$ cat src/rtl/bottleneck_stage_scheduler.sv
// Sequences one bottleneck layer through expand, depthwise and project engines.
// Stage completion is judged by counting the active engine's valid_out beats.
module bottleneck_stage_scheduler #(
  parameter int FEATURE_SIZE = 112,
  parameter int IN_CHANNELS  = 16,
  parameter int EXP_CHANNELS = 64,
  parameter int OUT_CHANNELS = 16,
  parameter int STRIDE       = 1,
  parameter int WATCHDOG     = 4096
) (
  input  logic       clk,
  input  logic       rst,
  input  logic       start,
  input  logic       use_expand,
  input  logic       use_residual,
  output logic       pw1_en,
  input  logic       pw1_beat,
  output logic       dw_en,
  input  logic       dw_beat,
  output logic       pw2_en,
  input  logic       pw2_beat,
  output logic       residual_sel,
  output logic [2:0] stage,
  output logic       busy,
  output logic       done,
  output logic       error
);

  localparam int OS       = FEATURE_SIZE / STRIDE;
  localparam int E1       = FEATURE_SIZE * FEATURE_SIZE * EXP_CHANNELS;
  localparam int E2_EXP   = OS * OS * EXP_CHANNELS;
  localparam int E2_NOEXP = OS * OS * IN_CHANNELS;
  localparam int E3       = OS * OS * OUT_CHANNELS;
  localparam int CW       = $clog2(E1 + 1);
  localparam int WW       = $clog2(WATCHDOG + 1);

  // Terminal counts are compared against E-1 so the final beat ends the stage on its own edge.
  localparam logic [CW-1:0] E1_LAST       = CW'(E1 - 1);
  localparam logic [CW-1:0] E2_EXP_LAST   = CW'(E2_EXP - 1);
  localparam logic [CW-1:0] E2_NOEXP_LAST = CW'(E2_NOEXP - 1);
  localparam logic [CW-1:0] E3_LAST       = CW'(E3 - 1);
  localparam logic [WW-1:0] WDOG_LAST     = WW'(WATCHDOG - 1);

  typedef enum logic [2:0] {
    S_IDLE      = 3'd0,
    S_EXPAND    = 3'd1,
    S_DEPTHWISE = 3'd2,
    S_PROJECT   = 3'd3,
    S_FINISH    = 3'd4,
    S_ERROR     = 3'd5
  } state_t;

  state_t          state_reg, state_next;
  state_t          stage_after;
  logic [CW-1:0]   beat_cnt_reg, beat_cnt_next;
  logic [WW-1:0]   wdog_reg, wdog_next;
  logic            use_expand_reg, use_expand_next;
  logic            use_residual_reg, use_residual_next;
  logic            stage_beat;
  logic [CW-1:0]   stage_last;

  always_comb begin
    stage_beat  = 1'b0;
    stage_last  = E1_LAST;
    stage_after = S_IDLE;
    case (state_reg)
      S_EXPAND: begin
        stage_beat  = pw1_beat;
        stage_last  = E1_LAST;
        stage_after = S_DEPTHWISE;
      end
      S_DEPTHWISE: begin
        stage_beat  = dw_beat;
        stage_last  = use_expand_reg ? E2_EXP_LAST : E2_NOEXP_LAST;
        stage_after = S_PROJECT;
      end
      S_PROJECT: begin
        stage_beat  = pw2_beat;
        stage_last  = E3_LAST;
        stage_after = S_FINISH;
      end
      default: ;
    endcase
  end

  always_comb begin
    state_next        = state_reg;
    beat_cnt_next     = beat_cnt_reg;
    wdog_next         = wdog_reg;
    use_expand_next   = use_expand_reg;
    use_residual_next = use_residual_reg;
    case (state_reg)
      S_IDLE, S_ERROR: begin
        if (start) begin
          state_next        = use_expand ? S_EXPAND : S_DEPTHWISE;
          use_expand_next   = use_expand;
          use_residual_next = use_residual;
          beat_cnt_next     = '0;
          wdog_next         = '0;
        end
      end
      S_EXPAND, S_DEPTHWISE, S_PROJECT: begin
        // A beat on the watchdog's last cycle still counts and keeps the stage alive.
        if (stage_beat) begin
          wdog_next = '0;
          if (beat_cnt_reg == stage_last) begin
            beat_cnt_next = '0;
            state_next    = stage_after;
          end else begin
            beat_cnt_next = beat_cnt_reg + 1'b1;
          end
        end else if (wdog_reg == WDOG_LAST) begin
          state_next = S_ERROR;
        end else begin
          wdog_next = wdog_reg + 1'b1;
        end
      end
      S_FINISH: state_next = S_IDLE;
      default:  state_next = S_IDLE;
    endcase
  end

  // Outputs are decoded from the next state so enables track the state with no extra cycle.
  always_ff @(posedge clk or negedge rst) begin
    if (!rst) begin
      state_reg        <= S_IDLE;
      beat_cnt_reg     <= '0;
      wdog_reg         <= '0;
      use_expand_reg   <= 1'b0;
      use_residual_reg <= 1'b0;
      pw1_en           <= 1'b0;
      dw_en            <= 1'b0;
      pw2_en           <= 1'b0;
      residual_sel     <= 1'b0;
      stage            <= 3'd0;
      busy             <= 1'b0;
      done             <= 1'b0;
      error            <= 1'b0;
    end else begin
      state_reg        <= state_next;
      beat_cnt_reg     <= beat_cnt_next;
      wdog_reg         <= wdog_next;
      use_expand_reg   <= use_expand_next;
      use_residual_reg <= use_residual_next;
      pw1_en           <= (state_next == S_EXPAND);
      dw_en            <= (state_next == S_DEPTHWISE);
      pw2_en           <= (state_next == S_PROJECT);
      residual_sel     <= (state_next == S_PROJECT) && use_residual_next;
      stage            <= state_next;
      busy             <= (state_next == S_EXPAND) || (state_next == S_DEPTHWISE) ||
                          (state_next == S_PROJECT);
      done             <= (state_next == S_FINISH);
      error            <= (state_next == S_ERROR);
    end
  end

endmodule

$ cat config.mk
export PLATFORM = ihp-sg13g2
export DESIGN_NAME = bottleneck_stage_scheduler
export DESIGN_NICKNAME = d
export VERILOG_FILES = /design/src/rtl/bottleneck_stage_scheduler.sv
export SDC_FILE = /design/constraint.sdc
export NUM_CORES = 1
export LEC_CHECK = 0
export BUFFER_PORTS_ARGS = -buffer_cell sg13g2_buf_2
export CAP_MARGIN = 20
export CORE_MARGIN = 17
export CORE_UTILIZATION = 45
export CTS_CLUSTER_DIAMETER = 150
export CTS_CLUSTER_SIZE = 6
export DETAILED_ROUTE_END_ITERATION = 10
export PLACE_DENSITY = 0.76
export SYNTH_ARGS = -nofsm -noshare
export SYNTH_HDL_FRONTEND = slang
export SYNTH_SLANG_ARGS = --single-unit
$ cat constraint.sdc
create_clock -name clk -period 1.5 [get_ports clk]
set_input_delay 0.3 -clock clk [delete_from_list [all_inputs] [get_ports clk]]
set_output_delay 0.3 -clock clk [all_outputs]
set_load 0.005 [all_outputs]
==> metrics.md, run 1 <==
| Metric | Value |
|---|---|
| Initial antenna violation count | `0` |
| Largest register FFs | `20` |
| Pre-CTS setup slack | `0.0261 ns` |
| Clock Root Buffer | `buf_4` |
| Crit path cell chain | `and2_2 -> nand4_1 -> buf_1 -> nor4_2 -> buf_2 -> nand3_1 -> o21ai_1 -> o21ai_1` |
| Synthesis Warnings | `1` |
| Mean Syn Cell Area | `16.1 um^2` |
| Share of layout cells above drive strength 1 | `13.9%` |
| Metal2 WL | `3760 um` |
| Static leakage | `288 nW` |
| Die width | `134 um` |
| CP max FO | `4` |
| Final setup skew | `0.00562 ns` |
| Top sig layer | `Metal4` |
| Flop pwr share | `63.7%` |
| Cell with the most instances after synthesis | `dfrbpq_1` |
| Placed Instances | `322` |
| Synth area leader | `dfrbpq_1` |
| FF/Latch Area | `2200 um^2` |
| Hold Path Class | `primary input to flip-flop` |
| P_sw | `0.000733 W` |
| Final setup fails | `0` |
| Detailed Route WL | `7580 um` |
| Clock-pin slew on the worst setup and hold paths | `0.05 ns` |
| CP peak stage delay | `0.21 ns` |
| CP most frequent cell | `o21ai_1` |
| Core area | `9390 um^2` |
| Status | `completed` |
| N_diodes | `0` |
| Cell count after synthesis | `279` |
| Sw frac | `23.2%` |
| Worst VDD drop | `5200 uV` |
| Worst path arrival time | `1.54 ns` |
| Chip height | `134 um` |
| Area contributors post-synth | `dfrbpq_1 49%, o21ai_1 4.8%, nand2_1 4.7%` |
| Slowest cell on crit path | `dfrbpq_1` |
| Slew margin rel. | `91.1%` |
| Clk Latency, worst-skew pair | `0.23 ns` |
| Final period util | `95.8%` |
| Metal4 WL post-DR | `259 um` |
| Post-synthesis cell area | `4500 um^2` |
| Routed wl Metal3 | `3560 um` |
| Initial Util | `47.9%` |
| DP HPWL | `5710 um` |
| Drt drc | `0` |
| Placer Congestion | `0.453` |
| Multi-input gate area | `2170 um^2` |
| # rows | `25` |
| Nets | `345` |
| Final ANT Viol Nets | `0` |
| Crit path kind | `flip-flop to flip-flop` |
| Well Taps | `0` |
| Worst slew pin tran | `0.222 ns` |
| Crit end category | `flip-flop` |
| Setup_tns | `0 ns` |
| Layout Area Growth over Synthesis | `12.5%` |
| Number of buffers created by CTS | `9` |
| Hold_buf cts | `0` |
| Vias per cell | `6.43` |
| First-pass GRT wire length | `12,600 um` |
| Global Route Usage Sum | `6.10%` |
| Iter 0 DRT Violations | `167` |
| Yosys top cell area share | `49.0%` |
| Total power | `0.00316 W` |
| Maximum clock path buffer count | `2` |
| Commonest cells post-synth | `45 x dfrbpq_1, 29 x nand2_1, 24 x o21ai_1, 23 x a21oi_1, 20 x nor2_1` |
| DR vias | `2,173` |
| Finished Layout Cells | `338` |
| Yosys reg bits | `45` |
| Die area | `18,000 um^2` |
| Final Hold Vio Count | `0` |
| Largest net degree at the start of global routing | `9` |
| Slew Viols, Final | `0` |
| Routed len/inst | `22.4 um` |
| Syn Nets | `287` |
| Min Tclk post-route | `1.44 ns` |
| Internal Pwr Total | `0.00243 W` |
| Num ports | `18` |
| Startpoint Class | `flip-flop` |
| Power Density | `624 nW/um^2` |
| CTS tree | `done` |
| Fmax | `696 MHz` |
| IO Port Bufs | `17` |
| Data required, critical path | `1.60 ns` |
| Commonest register cell after synthesis | `dfrbpq_1` |
| Fillers | `534` |
| Max-fanout violation count | `0` |
| Clk pwr share | `15.5%` |
| CTS H-tree lvls | `3` |
| Pre-antenna DRT Iters | `4` |
| Final setup margin | `0.0634 ns` |
| Maxcap violations | `0` |
| Logic gate share of total power | `20.9%` |
| Count of cell types in the netlist | `33` |
| Post-synthesis sequential area ratio | `49.0%` |
| Global route overflow | `0` |
| Vias in the first global route | `2,211` |
| Clk sink count | `45` |
[layout make-up]
type	instances	area share (%)
clock inverters	3	0.322
repair buffers	55	8.92
flip-flops and latches	45	43.5
clock buffers	9	2.58
multi-input cells	210	42.9
inverters	16	1.76
[cells by family after synthesis]
logic type	share of synthesized area (%)
compound gates	12.9
xor+xnor	4.19
buf+inv	3.43
flops	49.0
mux	2.02
simple gates	28.5
[worst max-delay path, delay by kind of cell, from the launching register on]
| kind | cells | cell delay [ns] |
|---|---|---|
| simple gates | 4 | 0.58 |
| compound gates | 2 | 0.28 |
| buf+inv | 2 | 0.26 |
| flops | 1 | 0.21 |
[routing by layer]
metal,vias to the layer above,track usage (%)
Metal1,1141,-
Metal3,41,10.3
Metal5,-,0
Metal2,991,14.5
Metal4,0,0.0524
[path summary, 6_finish.rpt]
kind                            startpoint                to  slack, ns  depth (start not counted)
max                        beat_cnt_reg[2]              busy       0.06                          8
min                           use_residual  use_residual_reg       0.25                          3
max reg2reg                beat_cnt_reg[2]              busy       0.06                          8
min reg2reg                   wdog_reg[12]      wdog_reg[12]       0.29                          2
max in group asynchronous              rst       wdog_reg[0]       0.81                          3
min in group asynchronous              rst   beat_cnt_reg[0]       0.27                          1
[layout by cell type, fill, tap and decap left out, drive strengths merged]
cell type	instances
a21o	9
a21oi	23
a221oi	2
a22oi	1
and2	7
and3	7
and4	2
buf	64
dfrbpq	45
inv	19
mux2	5
nand2	29
nand2b	7
nand3	12
nand3b	3
nand4	11
nor2	20
nor2b	4
nor3	11
nor4	9
o21ai	24
or2	4
or3	4
or4	3
xnor2	5
xor2	8
[power by group through the flow]
| stage | clock network (W) | registers [W] | logic (W) |
|---|---|---|---|
| finish | 0.000489 | 0.00201 | 0.000660 |
| global route | 0.000553 | 0.00203 | 0.000742 |
| CTS | 0.000502 | 0.00201 | 0.000642 |
| detailed placement | 0 | 0.00204 | 0.000638 |
| global placement | 0 | 0.00203 | 0.000625 |
| floorplan | 0 | 0.00203 | 0.000425 |
[through the flow]
stage                     util (%)  instance area, um^2  hold WS (ns)
after floorplan                  -                 4500         0.264
after global routing          54.0                 5070         0.235
final                         54.0                 5070         0.245
after global placement        51.7                 4860         0.277
after detailed placement      51.7                 4860         0.281
after CTS                     53.3                 5000         0.241
[what timing repair did]
action | CTS | global route
setup endpoints to repair | 0 | 14
gates resized for setup | 0 | 7
setup buffers | 0 | 4
Note: power is estimated with default switching activity, not from simulation.
==> run 2, diff against run 1 <==
--- a/config.mk
+++ b/config.mk
@@ -5,14 +5,14 @@
 export SDC_FILE = /design/constraint.sdc
 export NUM_CORES = 1
 export LEC_CHECK = 0
-export BUFFER_PORTS_ARGS = -buffer_cell sg13g2_buf_2
 export CAP_MARGIN = 20
 export CORE_MARGIN = 17
 export CORE_UTILIZATION = 45
 export CTS_CLUSTER_DIAMETER = 150
 export CTS_CLUSTER_SIZE = 6
 export DETAILED_ROUTE_END_ITERATION = 10
-export PLACE_DENSITY = 0.76
+export DONT_BUFFER_PORTS = 1
+export PLACE_DENSITY = 0.74
 export SYNTH_ARGS = -nofsm -noshare
 export SYNTH_HDL_FRONTEND = slang
 export SYNTH_SLANG_ARGS = --single-unit
==> metrics.md, run 2 (synthesis results as in run 1) <==
| Metric | Value |
|---|---|
| Status | `completed (unchanged)` |
| Data required, critical path | `1.59 ns (was 1.60 ns)` |
| Pre-antenna DRT Iters | `4 (unchanged)` |
| Layout Area Growth over Synthesis | `6.45% (was 12.5%)` |
| Num ports | `18 (unchanged)` |
| Maximum clock path buffer count | `2 (unchanged)` |
| Core area | `9390 um^2 (unchanged)` |
| DP HPWL | `5450 um (was 5710 um)` |
| Layout Utilization | `51.0% (was 54.0%)` |
| Final setup skew | `0.00888 ns (was 0.00562 ns)` |
| Largest register FFs | `20 (unchanged)` |
| FF/Latch Area | `2200 um^2 (unchanged)` |
| R2R setup slack | `0.09 ns (was 0.06 ns)` |
| Multi-input gate area | `2160 um^2 (was 2170 um^2)` |
| Fillers | `522 (was 534)` |
| Initial Util | `47.9% (unchanged)` |
| Startpoint Class | `flip-flop (unchanged)` |
| Commonest non-fill, non-tap cell in the layout | `dfrbpq_1 (unchanged)` |
| Most frequent cells in the layout | `45 x dfrbpq_1, 28 x nand2_1, 24 x o21ai_1, 20 x nor2_1, 20 x a21oi_1 (was 45 x dfrbpq_1, 32 x buf_1, 27 x nand2_1, 24 x o21ai_1)` |
| Pre-CTS setup slack | `0.0680 ns (was 0.0261 ns)` |
| Die width | `134 um (unchanged)` |
| Hold Path Class | `primary input to async pin (was primary input to flip-flop)` |
| Maxcap violations | `0 (unchanged)` |
| Vias in the first global route | `2,003 (was 2,211)` |
| Number of buffers created by CTS | `9 (unchanged)` |
| N_diodes | `0 (unchanged)` |
| Vias per cell | `6.64 (was 6.43)` |
| Chip height | `134 um (unchanged)` |
| Nets | `314 (was 345)` |
| Final period util | `93.8% (was 95.8%)` |
| Share of layout cells above drive strength 1 | `8.79% (was 13.9%)` |
| Slew Viols, Final | `0 (unchanged)` |
| IO Port Bufs | `0 (was 17)` |
| Clock-pin slew on the worst setup and hold paths | `0.05 ns (about the same)` |
| Worst path arrival time | `1.50 ns (was 1.54 ns)` |
| Worst R2R Start | `beat_cnt_reg[2] (unchanged)` |
| Worst Setup EP | `residual_sel (was busy)` |
| Worst VDD drop | `4600 uV (was 5200 uV)` |
| Placer Congestion | `0.451 (was 0.453)` |
| Crit Reg-Reg Endpoint | `residual_sel (was busy)` |
| Worst Setup SP | `beat_cnt_reg[2] (unchanged)` |
| Well Taps | `0 (unchanged)` |
| Max-fanout violation count | `0 (unchanged)` |
| Worst slew pin tran | `0.229 ns (was 0.222 ns)` |
| Die area | `18,000 um^2 (unchanged)` |
| Global route overflow | `0 (unchanged)` |
| Final setup margin | `0.0924 ns (was 0.0634 ns)` |
| Largest net degree at the start of global routing | `46 (was 9)` |
| Fmax | `710 MHz (was 696 MHz)` |
| First-pass GRT wire length | `12,200 um (was 12,600 um)` |
| Static leakage | `309 nW (was 288 nW)` |
| Total power | `0.00310 W (was 0.00316 W)` |
| Initial antenna violation count | `0 (unchanged)` |
| Detailed Route WL | `7330 um (was 7580 um)` |
| Reg2Reg Depth | `7 (was 8)` |
| CTS tree | `done (unchanged)` |
| Placed Instance Area | `4610 um^2 (was 4860 um^2)` |
| Hold_buf cts | `0 (unchanged)` |
| CP max FO | `6 (was 4)` |
| Iter 0 DRT Violations | `112 (was 167)` |
| Final Hold Vio Count | `0 (unchanged)` |
| # rows | `25 (unchanged)` |
| Clk Latency, worst-skew pair | `0.23 ns (about the same)` |
| CTS H-tree lvls | `3 (unchanged)` |
| Global Route Usage Sum | `5.97% (was 6.10%)` |
| Routed len/inst | `23.9 um (was 22.4 um)` |
| Final setup fails | `0 (unchanged)` |
| Clock Root Buffer | `buf_4 (unchanged)` |
| Setup_tns | `0 ns (unchanged)` |
| Final ANT Viol Nets | `0 (unchanged)` |
| Crit end category | `flip-flop (unchanged)` |
| Final Cell Area | `4790 um^2 (was 5070 um^2)` |
| Power Density | `647 nW/um^2 (was 624 nW/um^2)` |
| Min Tclk post-route | `1.41 ns (was 1.44 ns)` |
| Clk sink count | `45 (unchanged)` |
| Crit path kind | `flip-flop to flip-flop (unchanged)` |
| DR vias | `2,039 (was 2,173)` |
| RSZ-0062 raised after global routing | `no` |
| Slew margin rel. | `90.8% (was 91.1%)` |
| Drt drc | `0 (unchanged)` |
-- run 2: cell count changes in the layout (fill, tap and decap cells not counted) --
| cell | previous run | this run |
|---|---|---|
| buf_2 | 21 | 4 |
| and2_2 | 2 | 1 |
| nand2_1 | 27 | 28 |
| nor4_1 | 6 | 7 |
| a21oi_2 | 2 | 3 |
| nor4_2 | 3 | 2 |
| a21oi_1 | 21 | 20 |
| nand2_2 | 2 | 1 |
| and2_1 | 5 | 6 |
| buf_4 | 11 | 10 |
| buf_1 | 32 | 19 |
-- run 2: per-layer routing --
metal | wire length (um) | GRT usage, % | share of wire, % | vias up
Metal1 | - | - | - | 1071
Metal2 | 3630 | 14.4 | 49 | 933
Metal3 | 3440 | 9.95 | 47 | 35
Metal4 | 262 | 0 | 3.6 | 0
Metal5 | 0 | 0 | 0 | -
-- run 2: where the power goes --
| group | switching (W) | internal, W |
|---|---|---|
| sequential | 0.000110 | 0.00192 |
| combinational | 0.000336 | 0.000252 |
| clock | 0.000258 | 0.000226 |
-- run 2: layout make-up --
type	count	area share, %
repair buffers	24	3.94
clock inverters	3	0.341
multi-input cells	210	45.1
flip-flops and latches	45	46.0
inverters	16	1.86
clock buffers	9	2.73
-- run 2: worst min-delay path by stage --
stage	startpoint	slack, ns	end	depth (start not counted)
after CTS	use_expand	0.17	use_expand_reg	2
after detailed placement	wdog_reg[12]	0.28	wdog_reg[12]	2
after global routing	rst	0.16	beat_cnt_reg[3]	0
after floorplan	wdog_reg[12]	0.26	wdog_reg[12]	2
final	rst	0.17	beat_cnt_reg[5]	0
after global placement	wdog_reg[12]	0.28	wdog_reg[12]	2
-- run 2: timing repair --
action	4_1_cts	5_1_grt
endpoints found under the hold margin	0	0
gates resized for setup	0	5
setup endpoints to repair	0	17
setup buffers	0	1
-- run 2: worst max-delay path: stages (launching register included) --
cell and delay, ns:
dfrbpq_1 0.21, and2_1 0.14, nand4_1 0.14, buf_4 0.11, or4_1 0.22, nor4_1 0.16
nor3_2 0.13, a221oi_1 0.15
-- run 2: through the flow --
stage / cells / hold WS [ns]
after floorplan: 279 / 0.264
after global placement: 294 / 0.280
after detailed placement: 294 / 0.280
after CTS: 306 / 0.173
after global routing: 307 / 0.163
final: 307 / 0.167
==> run 3, diff against run 2 <==
--- a/config.mk
+++ b/config.mk
@@ -7,12 +7,12 @@
 export LEC_CHECK = 0
 export CAP_MARGIN = 20
 export CORE_MARGIN = 17
-export CORE_UTILIZATION = 45
+export CORE_UTILIZATION = 40
 export CTS_CLUSTER_DIAMETER = 150
 export CTS_CLUSTER_SIZE = 6
 export DETAILED_ROUTE_END_ITERATION = 10
 export DONT_BUFFER_PORTS = 1
-export PLACE_DENSITY = 0.74
+export PLACE_DENSITY = 0.68
 export SYNTH_ARGS = -nofsm -noshare
 export SYNTH_HDL_FRONTEND = slang
 export SYNTH_SLANG_ARGS = --single-unit
==> metrics.md, run 3 (synthesis results as in run 1) <==
| Metric | Value |
|---|---|
| Worst VDD drop | `8260 uV (was 4600 uV)` |
| Final setup skew | `0.00726 ns (was 0.00888 ns)` |
| Clock-pin slew on the worst setup and hold paths | `0.05 ns (about the same)` |
| Gates resized, CTS repair | `0 (unchanged)` |
| Status | `completed (unchanged)` |
| GR Util Metal3 | `9.14% (was 9.95%)` |
| Clk sink count | `45 (unchanged)` |
| Largest register FFs | `20 (unchanged)` |
| Post-CTS Setup Bufs | `0 (unchanged)` |
| Top Usage Layer GRT | `Metal2 (unchanged)` |
| GR Metal2 Demand/Resource | `13.1% (was 14.4%)` |
| Layout Area Growth over Synthesis | `6.21% (was 6.45%)` |
| Slew Viols, Final | `0 (unchanged)` |
| Fmax | `706 MHz (was 710 MHz)` |
| CTS H-tree lvls | `3 (unchanged)` |
| Chip height | `140 um (was 134 um)` |
| Max-fanout violation count | `0 (unchanged)` |
| Maximum clock path buffer count | `2 (unchanged)` |
| Detailed Route WL | `7310 um (was 7330 um)` |
| Die area | `19,600 um^2 (was 18,000 um^2)` |
| Worst path arrival time | `1.50 ns (about the same)` |
| Nets | `315 (was 314)` |
| IO Port Bufs | `0 (unchanged)` |
| Initial Util | `41.8% (was 47.9%)` |
| Worst path buffer plus inverter count | `1 (unchanged)` |
| Core area | `10,800 um^2 (was 9390 um^2)` |
| Data required, critical path | `1.58 ns (was 1.59 ns)` |
| Crit path max-delay family | `simple AND/OR/NAND/NOR gates (unchanged)` |
| Hold_buf cts | `0 (unchanged)` |
| Vias per cell | `6.63 (was 6.64)` |
| Global route overflow | `0 (unchanged)` |
| Well Taps | `0 (unchanged)` |
| Initial antenna violation count | `0 (unchanged)` |
| Hold Path Class | `primary input to async pin (unchanged)` |
| Slew margin rel. | `89.1% (was 90.8%)` |
| Most frequent cells in the layout | `45 x dfrbpq_1, 29 x nand2_1, 24 x o21ai_1, 23 x a21oi_1, 22 x buf_1 (was 45 x dfrbpq_1, 28 x nand2_1, 24 x o21ai_1, 20 x nor2_1, 20 x a21oi_1)` |
| Hold_ws | `0.177 ns (was 0.167 ns)` |
| Power Density | `646 nW/um^2 (was 647 nW/um^2)` |
| Die width | `140 um (was 134 um)` |
| Largest net degree at the start of global routing | `46 (unchanged)` |
| # rows | `27 (was 25)` |
| Commonest non-fill, non-tap cell in the layout | `dfrbpq_1 (unchanged)` |
| Metal4 WL post-DR | `190 um (was 262 um)` |
| Slowest cell on crit path | `or4_1 (unchanged)` |
| Setup_tns | `0 ns (unchanged)` |
| Static leakage | `390 nW (was 309 nW)` |
| Routed wl Metal3 | `3460 um (was 3440 um)` |
| Maxcap violations | `0 (unchanged)` |
| Drt drc | `0 (unchanged)` |
| Metal4 usage | `0% (unchanged)` |
| Number of buffers created by CTS | `9 (unchanged)` |
| Pre-antenna DRT Iters | `4 (unchanged)` |
| Metal2 WL | `3660 um (was 3630 um)` |
| Vias in the first global route | `2,128 (was 2,003)` |
| Share of layout cells above drive strength 1 | `6.82% (was 8.79%)` |
| Crit path kind | `flip-flop to flip-flop (unchanged)` |
| Placer Congestion | `0.448 (was 0.451)` |
| Crit path cell chain | `and2_1 -> nand4_1 -> buf_4 -> or4_1 -> nor4_1 -> nor3_2 -> a221oi_1 (unchanged)` |
| Clk Latency, worst-skew pair | `0.23 ns (about the same)` |
| Layout Utilization | `44.4% (was 51.0%)` |
| Global Route Usage Sum | `5.44% (was 5.97%)` |
| Final Hold Vio Count | `0 (unchanged)` |
| CP peak stage delay | `0.23 ns (was 0.22 ns)` |
| CP max FO | `6 (unchanged)` |
| Worst slew pin tran | `0.273 ns (was 0.229 ns)` |
| Final Cell Area | `4780 um^2 (was 4790 um^2)` |
| Clock Root Buffer | `buf_4 (unchanged)` |
| First-pass GRT wire length | `12,300 um (was 12,200 um)` |
| DP HPWL | `5420 um (was 5450 um)` |
| Final period util | `94.4% (was 93.8%)` |
| Placed Instance Area | `4620 um^2 (was 4610 um^2)` |
| Num ports | `18 (unchanged)` |
| Min Tclk post-route | `1.42 ns (was 1.41 ns)` |
| N_diodes | `0 (unchanged)` |
| Iter 0 DRT Violations | `168 (was 112)` |
| Final setup fails | `0 (unchanged)` |
| CTS tree | `done (unchanged)` |
| Final ANT Viol Nets | `0 (unchanged)` |
| DR vias | `2,042 (was 2,039)` |
| Startpoint Class | `flip-flop (unchanged)` |
| Routed len/inst | `23.7 um (was 23.9 um)` |
| Crit end category | `flip-flop (unchanged)` |
run 3: changes by cell type in the layout (fill, tap and decap cells not counted), sizes merged:
| cell | delta |
|---|---|
| buf | +1 |
run 3: final cells by class:
class                           count  area, um^2
Fill cell                         657        6000
Sequential cell                    45        2200
Multi-Input combinational cell    210        2140
Timing Repair Buffer               25         198
Clock buffer                        9         131
Inverter                           16        88.9
Clock inverter                      3        16.3
run 3: per-stage QoR:
| stage | setup slack, ns | std cells | total power, W |
|---|---|---|---|
| after detailed placement | 0.0468 | 295 | 0.00262 |
| after global placement | 0.104 | 295 | 0.00262 |
| after floorplan | 0.201 | 279 | 0.00245 |
| final | 0.0836 | 308 | 0.00309 |
| after global routing | -0.0178 | 308 | 0.00326 |
| after CTS | 0.0265 | 307 | 0.00310 |
run 3: worst paths after layout:
kind / to / slack, ns / from / depth (start not counted)
worst max-delay path: residual_sel / 0.08 / beat_cnt_reg[2] / 7
worst min-delay path: beat_cnt_reg[14] / 0.18 / rst / 0
worst max register to register: residual_sel / 0.08 / beat_cnt_reg[2] / 7
worst min register to register: wdog_reg[12] / 0.30 / wdog_reg[12] / 2
max in group asynchronous: state_reg[1] / 1.29 / rst / 0
min in group clk: use_residual_reg / 0.19 / use_residual / 2
run 3: where the power goes:
part	internal [W]	switching [W]
Combinational	0.000249	0.000334
Clock	0.000226	0.000255
Sequential	0.00192	0.000106
Total	0.00239	0.000695
run 3: per-layer routing:
metal / part of all wire, % / vias up
Metal5: 0 / -
Metal4: 2.6 / 0
Metal3: 47 / 32
Metal2: 50 / 931
Metal1: - / 1079
